--- config.mk ---
export PLATFORM = asap7
export DESIGN_NAME = sdma_sdp_ctrl
export DESIGN_NICKNAME = d
export VERILOG_FILES = /design/src/rtl/sdma_sdp_pkg.sv /design/src/rtl/sdma_sdp_tmcode_gen.sv /design/src/rtl/sdma_sdp_ctrl.sv
export SDC_FILE = /design/constraint.sdc
export NUM_CORES = 1
export LEC_CHECK = 0
export BUFFER_PORTS_ARGS = -buffer_cell BUFx2_ASAP7_75t_R
export CAP_MARGIN = 20
export CORE_MARGIN = 0.75
export CORE_UTILIZATION = 24
export CORNER = BC
export CTS_CLUSTER_DIAMETER = 50
export CTS_CLUSTER_SIZE = 16
export DETAILED_ROUTE_END_ITERATION = 10
export HOLD_SLACK_MARGIN = 3.0
export MAX_ROUTING_LAYER = M5
export SLEW_MARGIN = 0
export SYNTH_ARGS = -nofsm -noshare
export SYNTH_HDL_FRONTEND = slang
export SYNTH_SLANG_ARGS = --single-unit
--- constraint.sdc ---
# times in ps, capacitances in fF
create_clock -name clk -period 200 [get_ports clk]
set_input_delay 10 -clock clk [delete_from_list [all_inputs] [get_ports clk]]
set_output_delay 10 -clock clk [all_outputs]
set_load 5 [all_outputs]
--- src/rtl/sdma_sdp_pkg.sv ---
// rtl/sdma_sdp_pkg.sv - shared types and constants for the SDP sequencer
package sdma_sdp_pkg;

  localparam int SDMA_SDP_DATA_W = 256;
  localparam int SDMA_SDP_NUM_W  = 16;

  // Datapath operating modes
  localparam logic [2:0] SDMA_SDP_MODE_BYPASS       = 3'd0;
  localparam logic [2:0] SDMA_SDP_MODE_AHB2CACHESEQ = 3'd1;
  localparam logic [2:0] SDMA_SDP_MODE_CACHE2AHBSEQ = 3'd2;
  localparam logic [2:0] SDMA_SDP_MODE_AHB2CACHERND = 3'd3;
  localparam logic [2:0] SDMA_SDP_MODE_CACHE2AHBRND = 3'd4;
  localparam logic [2:0] SDMA_SDP_MODE_FILL         = 3'd5;

  typedef enum logic [2:0] {
    SDP_IDLE,
    SDP_CFG,
    SDP_XFER,
    SDP_DRAIN,
    SDP_DONE
  } sdp_state_e;

endpackage

--- src/rtl/sdma_sdp_tmcode_gen.sv ---
// rtl/sdma_sdp_tmcode_gen.sv - thermometer code of min(remaining bytes, BYTES)
module sdma_sdp_tmcode_gen #(
  parameter int NUM_W = 16,
  parameter int BYTES = 32
) (
  input  logic [NUM_W-1:0] rem_i,
  output logic [BYTES-1:0] tmcode_o
);

  logic [NUM_W-1:0] fill;

  // Clamp to one beat worth of bytes, then set every lane below that count
  always_comb begin
    fill     = (rem_i > NUM_W'(BYTES)) ? NUM_W'(BYTES) : rem_i;
    tmcode_o = '0;
    for (int k = 0; k < BYTES; k++) begin
      tmcode_o[k] = (NUM_W'(k) < fill);
    end
  end

endmodule

--- src/rtl/sdma_sdp_ctrl.sv ---
// rtl/sdma_sdp_ctrl.sv - transfer sequencer for sdma_data_path (optional watchdog: SDMA_SDP_CTRL_WDT_EN)
module sdma_sdp_ctrl
  import sdma_sdp_pkg::*;
#(
  parameter int DATA_W  = SDMA_SDP_DATA_W,
  parameter int NUM_W   = SDMA_SDP_NUM_W,
  parameter int WDT_CYC = 1024
) (
  input  logic                clk,
  input  logic                rst,
  input  logic                i_cmd_vld,
  output logic                o_cmd_ready,
  input  logic [2:0]          i_cmd_mode,
  input  logic [NUM_W-1:0]    i_cmd_len,
  input  logic                i_abort,
  output logic                o_done,
  output logic                o_err,
  output logic                o_sdp_en,
  output logic                o_sdp_mode_vld,
  output logic [2:0]          o_sdp_mode,
  output logic                o_sdp_transfer_pending,
  output logic [NUM_W-1:0]    o_sdp_num_of_remain_bytes,
  output logic [DATA_W/8-1:0] o_sdp_num_of_remain_bytes_tmcode,
  input  logic                i_sdp_din_vld,
  input  logic                i_sdp_din_ready,
  input  logic                i_sdp_dout_section_done
);

  localparam int               BYTES   = DATA_W / 8;
  localparam logic [NUM_W-1:0] BYTES_N = NUM_W'(BYTES);

  sdp_state_e       state_q;
  logic             ready_q, done_q, err_q, en_q, mode_vld_q;
  logic [2:0]       mode_q;
  logic [NUM_W-1:0] rem_q;
  logic             beat;
  logic             wdt_hit;

  assign beat = i_sdp_din_vld & i_sdp_din_ready;

`ifdef SDMA_SDP_CTRL_WDT_EN
  localparam int WDT_W = (WDT_CYC > 2) ? $clog2(WDT_CYC) : 1;
  logic [WDT_W-1:0] wdt_q, wdt_d;
  logic             wdt_active;

  assign wdt_active = (state_q == SDP_XFER) || (state_q == SDP_DRAIN);
  assign wdt_hit    = wdt_active && (wdt_q == WDT_W'(WDT_CYC - 1));

  // Count idle cycles while waiting on the datapath; any progress restarts it
  always_comb begin
    wdt_d = '0;
    if (wdt_active && !beat && !i_sdp_dout_section_done) begin
      wdt_d = wdt_q + 1'b1;
    end
  end

  // Watchdog counter register
  always_ff @(posedge clk or posedge rst) begin
    if (rst) wdt_q <= '0;
    else     wdt_q <= wdt_d;
  end
`else
  logic unused_wdt;
  assign unused_wdt = |WDT_CYC;
  assign wdt_hit    = 1'b0;
`endif

  // Sequencer FSM with all handshake outputs registered
  always_ff @(posedge clk or posedge rst) begin
    if (rst) begin
      state_q    <= SDP_IDLE;
      ready_q    <= 1'b1;
      done_q     <= 1'b0;
      err_q      <= 1'b0;
      en_q       <= 1'b0;
      mode_vld_q <= 1'b0;
      mode_q     <= '0;
      rem_q      <= '0;
    end else begin
      mode_vld_q <= 1'b0;
      case (state_q)
        SDP_IDLE: begin
          if (i_cmd_vld) begin
            ready_q <= 1'b0;
            if (i_cmd_len == '0) begin
              // Empty command completes with error without touching the datapath
              state_q <= SDP_DONE;
              done_q  <= 1'b1;
              err_q   <= 1'b1;
            end else begin
              state_q    <= SDP_CFG;
              mode_q     <= i_cmd_mode;
              rem_q      <= i_cmd_len;
              mode_vld_q <= 1'b1;
              en_q       <= 1'b1;
            end
          end
        end
        SDP_CFG: begin
          if (i_abort) begin
            state_q <= SDP_DONE;
            done_q  <= 1'b1;
            err_q   <= 1'b1;
            en_q    <= 1'b0;
          end else begin
            state_q <= SDP_XFER;
          end
        end
        SDP_XFER: begin
          if (i_abort) begin
            state_q <= SDP_DONE;
            done_q  <= 1'b1;
            err_q   <= 1'b1;
            en_q    <= 1'b0;
          end else if (beat) begin
            if (rem_q > BYTES_N) begin
              rem_q <= rem_q - BYTES_N;
            end else begin
              rem_q   <= '0;
              state_q <= SDP_DRAIN;
            end
          end else if (wdt_hit) begin
            state_q <= SDP_DONE;
            done_q  <= 1'b1;
            err_q   <= 1'b1;
            en_q    <= 1'b0;
          end
        end
        SDP_DRAIN: begin
          if (i_abort || (wdt_hit && !i_sdp_dout_section_done)) begin
            state_q <= SDP_DONE;
            done_q  <= 1'b1;
            err_q   <= 1'b1;
            en_q    <= 1'b0;
          end else if (i_sdp_dout_section_done) begin
            state_q <= SDP_DONE;
            done_q  <= 1'b1;
            err_q   <= 1'b0;
            en_q    <= 1'b0;
          end
        end
        SDP_DONE: begin
          state_q <= SDP_IDLE;
          done_q  <= 1'b0;
          err_q   <= 1'b0;
          ready_q <= 1'b1;
        end
        default: begin
          state_q <= SDP_IDLE;
          ready_q <= 1'b1;
          done_q  <= 1'b0;
          err_q   <= 1'b0;
          en_q    <= 1'b0;
        end
      endcase
    end
  end

  sdma_sdp_tmcode_gen #(
    .NUM_W (NUM_W),
    .BYTES (BYTES)
  ) u_tmcode (
    .rem_i    (rem_q),
    .tmcode_o (o_sdp_num_of_remain_bytes_tmcode)
  );

  assign o_cmd_ready               = ready_q;
  assign o_done                    = done_q;
  assign o_err                     = err_q;
  assign o_sdp_en                  = en_q;
  assign o_sdp_mode_vld            = mode_vld_q;
  assign o_sdp_mode                = mode_q;
  assign o_sdp_num_of_remain_bytes = rem_q;
  assign o_sdp_transfer_pending    = (state_q == SDP_XFER) && (rem_q > BYTES_N);

endmodule

* Word level (Yosys, flattened, before mapping)
Index checks and enable logic that the tools add are counted.
** Storage, ports and cells
- Memory bits (read-only) :: 0
- Output and inout port bits :: 57
- Memory bits (writable) :: 0
- Latch bits :: 0
- Word-level logic and storage cells :: 106
- Register bits after elaboration :: 27
- Memories :: 0
- Bits of input ports :: 26
** Operators by class
- $lt $le $gt $ge :: 33
- Shift operators :: 0
- Muxes and demuxes :: 35
- Multipliers :: 0
- Bitwise logic cells :: 4
- Reduce and logical (&&, ||, !) cells :: 12
- Eq/ne operators :: 13
- Div/mod/pow operators :: 0
- Add/sub/neg operators :: 1
** Operators by type and width (count)
- $lt A5 B16 Y1 const A :: 16
- $lt A4 B16 Y1 const A :: 8
- $mux W16 :: 6
- $lt A3 B16 Y1 const A :: 4
- $lt A1 B16 Y1 const A :: 2
- $lt A2 B16 Y1 const A :: 2
- $pmux W16 S2 :: 1
- $mux W3 :: 8
- $gt A16 B6 Y1 const B :: 1
- $logic_not A16 Y1 :: 1
- $sub A16 B6 Y16 const B :: 1
- $mux W1 :: 15
- $pmux W3 S4 :: 1
- $ne A2 B2 Y1 const B :: 5
- $reduce_and A5 Y1 :: 2
- $ne A3 B3 Y1 const B :: 3
- $reduce_and A4 Y1 :: 2
- $eq A3 B2 Y1 const B :: 2
- $pmux W1 S3 :: 2
- $pmux W1 S4 :: 1
- $eq A3 B1 Y1 const B :: 1
- $eq A3 B3 Y1 const B :: 1
- $logic_not A3 Y1 :: 1
- $not A1 Y1 :: 3
- 9 further kinds :: 9

* Longest topological paths before layout
Gate-level depths: netlist of run 1.
- Word-level depth :: 5
- Mapped depth :: 7
- Mapped depth without buffers :: 5

* Modules after synthesis
Synthesis of run 1 repeated with hierarchy kept, for this count alone.
** Unflattened totals
- Cells, all modules :: 234
- Area total of the unflattened synthesis :: 29.787 um2
** Modules (own cells, without submodules)
- sdma_sdp_ctrl :: times used 1, seq. area each 10.235 um2, cells each 171, area an instance 23.999 um2
- sdma_sdp_tmcode_gen :: times used 1, seq. area each 0.000 um2, cells each 63, area an instance 5.788 um2

* Least setup slack after synthesis of run 1
OpenSTA, ideal clock, no wires.
- Kind :: register to output
- From :: reg rem_q[8], in the netlist o_sdp_num_of_remain_bytes[8]
- To :: out o_sdp_num_of_remain_bytes_tmcode[20]
- Path buffers :: 1
- Arrival :: 207.2 ps
- Slack :: -17.2 ps
- Cell stages (with the launch flop) :: 7
- Cell sequence :: DFFASRHQNx1 AND4x2 AND2x2 NAND2x1 OR2x2 BUFx2 AO21x1
** On the way
- Longest elaborated chain between the ends :: 3
** Ends and longest elaborated chain
- start, declared :: RTL line sdma_sdp_ctrl.sv:35 : logic [NUM_W-1:0] rem_q;
- start signal, assigned :: RTL line sdma_sdp_ctrl.sv:93 : rem_q <= i_cmd_len;
- start signal, assigned :: RTL line sdma_sdp_ctrl.sv:117 : rem_q <= rem_q - BYTES_N;
- $gt A16 B6 Y1 :: RTL line sdma_sdp_tmcode_gen.sv:14 : fill = (rem_i > NUM_W'(BYTES)) ? NUM_W'(BYTES) : rem_i;
- $mux W16 * :: RTL line sdma_sdp_tmcode_gen.sv:14
- $lt A5 B16 Y1 * :: RTL line sdma_sdp_tmcode_gen.sv:17 : tmcode_o[k] = (NUM_W'(k) < fill);
- end, declared :: RTL line sdma_sdp_ctrl.sv:23 : output logic [DATA_W/8-1:0] o_sdp_num_of_remain_bytes_tmcode,
Every way passes the cells marked *; elsewhere a longest branch is shown, timed or not.

* Final worst setup path of run 1
- From :: reg rem_q[10], in the netlist o_sdp_num_of_remain_bytes[10]
- To :: out o_sdp_num_of_remain_bytes_tmcode[13]
** On the way
- Longest elaborated chain between the ends :: 3
** Ends and longest elaborated chain (RTL line)
- $gt A16 B6 Y1 :: sdma_sdp_tmcode_gen.sv:14
- $mux W16 * :: sdma_sdp_tmcode_gen.sv:14
- $lt A4 B16 Y1 * :: sdma_sdp_tmcode_gen.sv:17
Marks and branches as above.

==> results.tsv, run 1 <==
metric	value	unit
Worst path max stage delay	45	ps
worst path cell trace	AND4x2 > AND3x4 > AND3x4 > AO21x2 > OA21x2 > BUFx6f	
slowest stage cell, crit path	DFFASRHQNx1	
Post-Syn Area per Cell	0.124	sq um
Die Footprint	156	sq um
fin. max-slew vios	0	
gpl congestion	0.612	
global-route wire length before repair	1320	um
largest net degree at the start of global routing	28	
vias in the first global route	2851	
status	complete, but fails checks	
number of port buffers	82	
Post-synth top flop	DFFASRHQNx1	
fmax	4.39	GHz
HPWL Detailed	656	um
leakage power	30.5	nW
Worst Path Buf+Inv	1	
H-tree Lvls	1	
RSZ-0062 raised after global routing	true	
routed len/inst	1.73	um
hold crit path type	input pin to flop	
synth-to-layout area growth	60.5	%
Util after Layout	0.392	
synth top area cells	DFFASRHQNx1, AO21x1, INVx1	
adder-cell share of the synthesized area	0	
synth cell count leaders	INVx1, AO21x1, DFFASRHQNx1	
Core Rows	40	
TritonCTS buffer count	3	
area share of the largest cell type after synthesis	0.354	
TritonCTS clock tree	done	
post-synthesis compound-gate area fraction	0.321	
power per standard cell area	38000	nW/um^2
Die Span Y	12.5	um
fin crit period	228	ps
skew final	3.38	ps
Worst IR Drop VDD	9.92	mV
crit path max fanout	6	
share of the clock period used by the worst path	1.14	
share of post-route cells with drive strength above 1	0.534	
register area share after synthesis	0.354	
Slew HR	0.786	
Routed WL	852	um
crit path DAT	218	ps
synth warn	1	
XOR/XNOR Fraction of Synth Area	0	
CTS Sinks	27	
worst skew pair latency	42	ps
simple-gate share of the synthesized area	0.223	
Clk Tree Root Cell	BUFx4	
# IOs	83	
Setup crit end kind	output pin	
ys async rst share	1.00	
Initial Util	0.244	
DRC	0	
GRT overflow	0	
Clock Pin Slew Worst Setup and Hold Paths	23	ps
final hold slack	5.38	ps
critical path class	flop to output pin	
maxcap violations	0	
Tightest Pin Transition	68.4	ps
Core Area	118	sq um
largest family of logic cells by synthesized area	compound AO/OA/AOI/OAI gates	
sum of negative setup slack	-684	ps
vias	2944	
critical path's top delay family	simple AND/OR/NAND/NOR gates	
vias per cell	5.98	
failing checks	negative setup slack	
n_diodes	0	
Total Routing Usage GR	0.0854	
Synth Register Bits	27	
Syn Std Cell Area	28.9	sq um
most frequent cell after synthesis	INVx1	
DRT iter0 DRCs	80	
cell count after synthesis	233	
CP dominant cell by count	AND3x4	
Die W	12.5	um
area leader, netlist	DFFASRHQNx1	
Routed Antenna Nets	0	
Nets	439	
Fin. Hold Viols	0	
Netlist cell types	30	
CP startpoint kind	flop	
DRT Pass-1 Iters	4	
Final setup viols	41	
Worst EP required	190	ps
Setup WS post-layout	-27.8	ps
CTS max path bufs	2	
-- kinds of logic (layout without fill, tap and decap cells) --
| group | count (synthesis) | count (layout) |
|---|---|---|
| other | 1 | 27 |
| and+or+nand+nor | 70 | 70 |
| AOI/OAI and AO/OA | 82 | 82 |
| DFF | 27 | 27 |
| buffers and inverters | 53 | 206 |
-- worst reg2reg max path, stage by stage, from the launching register on --
cell	delay (ps)
DFFASRHQNx1	45
AND4x2	32
AND3x4	25
BUFx3	15
AOI21x1	19
BUFx12	28
AO32x1	24
AO22x2	18
-- registers in the layout (all words and copies together) (netlist names) --
name                       flops
state_q                        3
o_sdp_mode                     3
o_sdp_mode_vld                 1
o_sdp_num_of_remain_bytes     16
o_err                          1
o_sdp_en                       1
o_cmd_ready                    1
o_done                         1
-- timing repair --
item,CTS,global route
gates resized for setup,63,9
hold buffers,35,0
cloned,0,2
endpoints found under the hold margin,49,0
setup endpoints to repair,33,44
setup buffers,11,7
pin swaps,11,4
-- final cells by class --
type,count,area (sq um)
clock buffers,4,0.539
fillers,612,72.0
inverters,40,1.81
multi-input cells,152,16.3
flip-flops and latches,27,10.2
well taps,80,2.33
tie cells,27,1.18
repair buffers,162,14.1
-- where the power goes --
group	internal, mW	switching (mW)	total [mW]
sequential	0.340	0.0559	0.396
combinational	0.569	0.668	1.24
clock	0.0700	0.0621	0.132
total	0.979	0.786	1.76
-- metal layers --
layer,wire length [um],track usage,share of wire,vias to the layer above
M4,90,0.0147,0.11,38
M1,-,-,-,1159
M2,320,0.152,0.38,1537
M6,0,-,0,0
M7,0,-,0,-
M5,37,0.0192,0.043,0
M3,403,0.133,0.47,210
-- placed cells by master (no fill, tap or decap), types with 3 or more instances in the layout --
cell type and n:
AO21x2 6, OR2x2 8, AOI21x1 4, BUFx4f 5, AO221x1 10, AO32x1 6
BUFx6f 14, AND2x2 9, BUFx3 58, AND3x4 3, OR3x1 7, AND3x1 10
OA211x2 4, NAND2x1 10, AO22x1 11, BUFx4 3, AO22x2 6, OA21x2 9
BUFx2 84, DFFASRHQNx1 27, INVx1 37, AND4x1 6, OR4x1 4, TIEHIx1 27
AO21x1 23, NOR2x1 7
-- worst paths after layout --
check	startpoint	to	slack, ps	depth (start not counted)
worst min register to register	o_done$_DFFE_PP0P_	o_done$_DFFE_PP0P_	49	2
worst max register to register	o_sdp_num_of_remain_bytes[10]$_DFFE_PP0P_	o_sdp_num_of_remain_bytes[6]$_DFFE_PP0P_	-7	7
min in group asynchronous	rst	o_err$_DFFE_PP0P_	9	5
worst min-delay path	i_cmd_len[2]	o_sdp_num_of_remain_bytes[2]$_DFFE_PP0P_	5	4
max in group asynchronous	rst	o_cmd_ready$_DFFE_PP1P_	160	5
worst max-delay path	o_sdp_num_of_remain_bytes[10]$_DFFE_PP0P_	o_sdp_num_of_remain_bytes_tmcode[13]	-28	6
-- per-stage QoR --
| step | instance area (sq um) | total power [mW] | setup slack, ps | instances |
|---|---|---|---|---|
| 6_report | 46.4 | 1.76 | -27.8 | 492 |
| 5_1_grt | 46.4 | 1.83 | -33.4 | 492 |
| 4_1_cts | 45.6 | 1.74 | -28.1 | 484 |
| 3_5_place_dp | 39.9 | 1.53 | 8.19 | 434 |
| 3_3_place_gp | 39.9 | 1.52 | 10.6 | 434 |
| 2_1_floorplan | 30.4 | 1.24 | -2.18 | 259 |
No activity file was read; power rests on OpenSTA's default activity.
==> run 2, diff against run 1 <==
Settings changed: HOLD_SLACK_MARGIN 3.0 to 10.0, RECOVER_POWER set to 50.
==> run 2 against run 1 <==
Net effect:
- largest power group unchanged
- critical endpoint unchanged
- non-clock buffer count increased by 19
- highest routed layer unchanged
- critical path type unchanged
- critical path depth unchanged
- via count increased by 4.6%
- the flow still finishes with violations (negative setup slack)
==> results.tsv, run 2 (synthesized netlist as in run 1, its figures left out) <==
metric	value	unit
M2 Wirelength	330	um
maxcap violations	0	
n_diodes	0	
Hold Startpoint	i_cmd_vld	
Clock Pin Slew Worst Setup and Hold Paths	23	ps
Die Footprint	156	sq um
Fin. Hold Viols	0	
Clk Tree Root Cell	BUFx4	
pre-CTS setup slack	8.19	ps
worst skew pair latency	42	ps
number of fill cells	618	
worst hold path depth	5	
Total Routing Usage GR	0.0877	
Reg power frac	0.223	
synth-to-layout area growth	65.2	%
cell internal pwr	0.987	mW
share of the clock period used by the worst path	1.14	
crit path DAT	218	ps
Die Span Y	12.5	um
Nets	458	
power per standard cell area	37200	nW/um^2
critical path class	flop to output pin	
Final setup viols	46	
DRT iter0 DRCs	92	
Placed Area	39.9	sq um
Hold Path End	o_cmd_ready$_DFFE_PP1P_	
status	complete, but fails checks	
combinational power share	0.702	
most common cell after layout, fill and taps aside	BUFx2	
global-route wire length before repair	1360	um
H-tree Lvls	1	
leakage power	31.4	nW
GRT overflow	0	
vias per cell	6.02	
DR WL M4	86	um
Clock power frac	0.074	
crit path max fanout	6	
Setup crit end kind	output pin	
share of post-route cells with drive strength above 1	0.555	
Initial Util	0.244	
number of port buffers	82	
Worst EP required	190	ps
CTS max path bufs	2	
fin crit period	228	ps
largest net degree at the start of global routing	28	
RSZ-0062 raised after global routing	true	
# IOs	83	
Core Area	118	sq um
Layout Cells excl Fill	511	
FF-to-FF Start	o_sdp_num_of_remain_bytes[10]$_DFFE_PP0P_	
Core Rows	40	
Worst IR Drop VDD	9.94	mV
CTS Sinks	27	
DRC	0	
TritonCTS buffer count	3	
switching pwr	0.790	mW
r2r endpoint	o_sdp_num_of_remain_bytes[6]$_DFFE_PP0P_	
Die W	12.5	um
Inst Count DP	434	
TritonCTS clock tree	done	
hold crit path type	input pin to flop	
vias	3078	
CP startpoint kind	flop	
failing checks	negative setup slack	
DRT Pass-1 Iters	3	
fin. max-slew vios	0	
Routed WL	875	um
Slew HR	0.718	
Setup WS post-layout	-27.7	ps
Net Sw Frac	0.445	
routed len/inst	1.71	um
HPWL Detailed	656	um
Worst Reg-to-Reg Cells	7	
Util after Layout	0.404	
Crit. Startpoint	o_sdp_num_of_remain_bytes[10]$_DFFE_PP0P_	
Worst R2R Setup Slack	-7	ps
wire length on M3	427	um
Routed Antenna Nets	0	
skew final	3.66	ps
flip-flop count of the largest register after layout	16	
post-route cell area	47.8	sq um
most frequent cells in the layout	BUFx2, BUFx3, INVx1, DFFASRHQNx1, TIEHIx1	
fmax	4.39	GHz
gpl congestion	0.612	
sum of negative setup slack	-709	ps
vias in the first global route	2947	
Tightest Pin Transition	90.1	ps
==> run 2: cell types whose count changed in the layout (fill, tap and decap cells not counted), sizes merged <==
cell  before  now
BUF      166  185
==> run 2: stage by stage <==
| step | power [mW] | hold WS [ps] |
|---|---|---|
| 6_report | 1.78 | 13.9 |
| 5_1_grt | 1.84 | 13.9 |
| 4_1_cts | 1.75 | 12.8 |
| 3_5_place_dp | 1.53 | 27.6 |
| 3_3_place_gp | 1.52 | 27.2 |
| 2_1_floorplan | 1.24 | 12.0 |
==> run 2: routing by layer <==
layer | GRT usage | part of all wire
M2 | 0.155 | 0.38
M3 | 0.139 | 0.49
M4 | 0.0155 | 0.098
M5 | 0.0168 | 0.035
M6 | - | 0
M7 | - | 0
==> run 2: cell type report <==
cell class                      instances  area [sq um]  area share
Timing Repair Buffer                  181          15.4       0.323
Multi-Input combinational cell        152          16.3       0.340
Tie cell                               27          1.18      0.0247
Sequential cell                        27          10.2       0.214
Clock buffer                            4         0.539      0.0113
Inverter                               40          1.81      0.0378
Tap cell                               80          2.33      0.0488
==> run 2: how the worst max path moves through the flow <==
stage / cells past startpoint / end
finish: 6 / o_sdp_num_of_remain_bytes_tmcode[13]
floorplan: 6 / o_sdp_num_of_remain_bytes_tmcode[12]
CTS: 6 / o_sdp_num_of_remain_bytes_tmcode[13]
global placement: 6 / o_sdp_num_of_remain_bytes_tmcode[12]
global route: 7 / o_sdp_num_of_remain_bytes_tmcode[20]
detailed placement: 6 / o_sdp_num_of_remain_bytes_tmcode[14]
==> run 2: worst max-delay path: stages, from the launching register on <==
cell and delay (ps):
DFFASRHQNx1 45, AND4x2 32, AND3x4 25, AND3x4 22, AO21x2 19, OA21x2 18
BUFx6f 14
==> run 2: power by group through the flow <==
stage,clock (mW),sequential (mW),combinational (mW)
3_3_place_gp,0,0.402,1.12
5_1_grt,0.138,0.403,1.30
3_5_place_dp,0,0.404,1.12
6_report,0.132,0.397,1.25
4_1_cts,0.133,0.398,1.22
2_1_floorplan,0,0.413,0.826
==> run 2: what timing repair did <==
| item | CTS | global route |
|---|---|---|
| gates resized for setup | 63 | 9 |
| hold endpoints to repair | 51 | 3 |
| setup endpoints to repair | 33 | 45 |
| gates cloned | 0 | 2 |
| setup buffers | 11 | 7 |
| hold buffers | 53 | 2 |
| pin swaps | 11 | 7 |
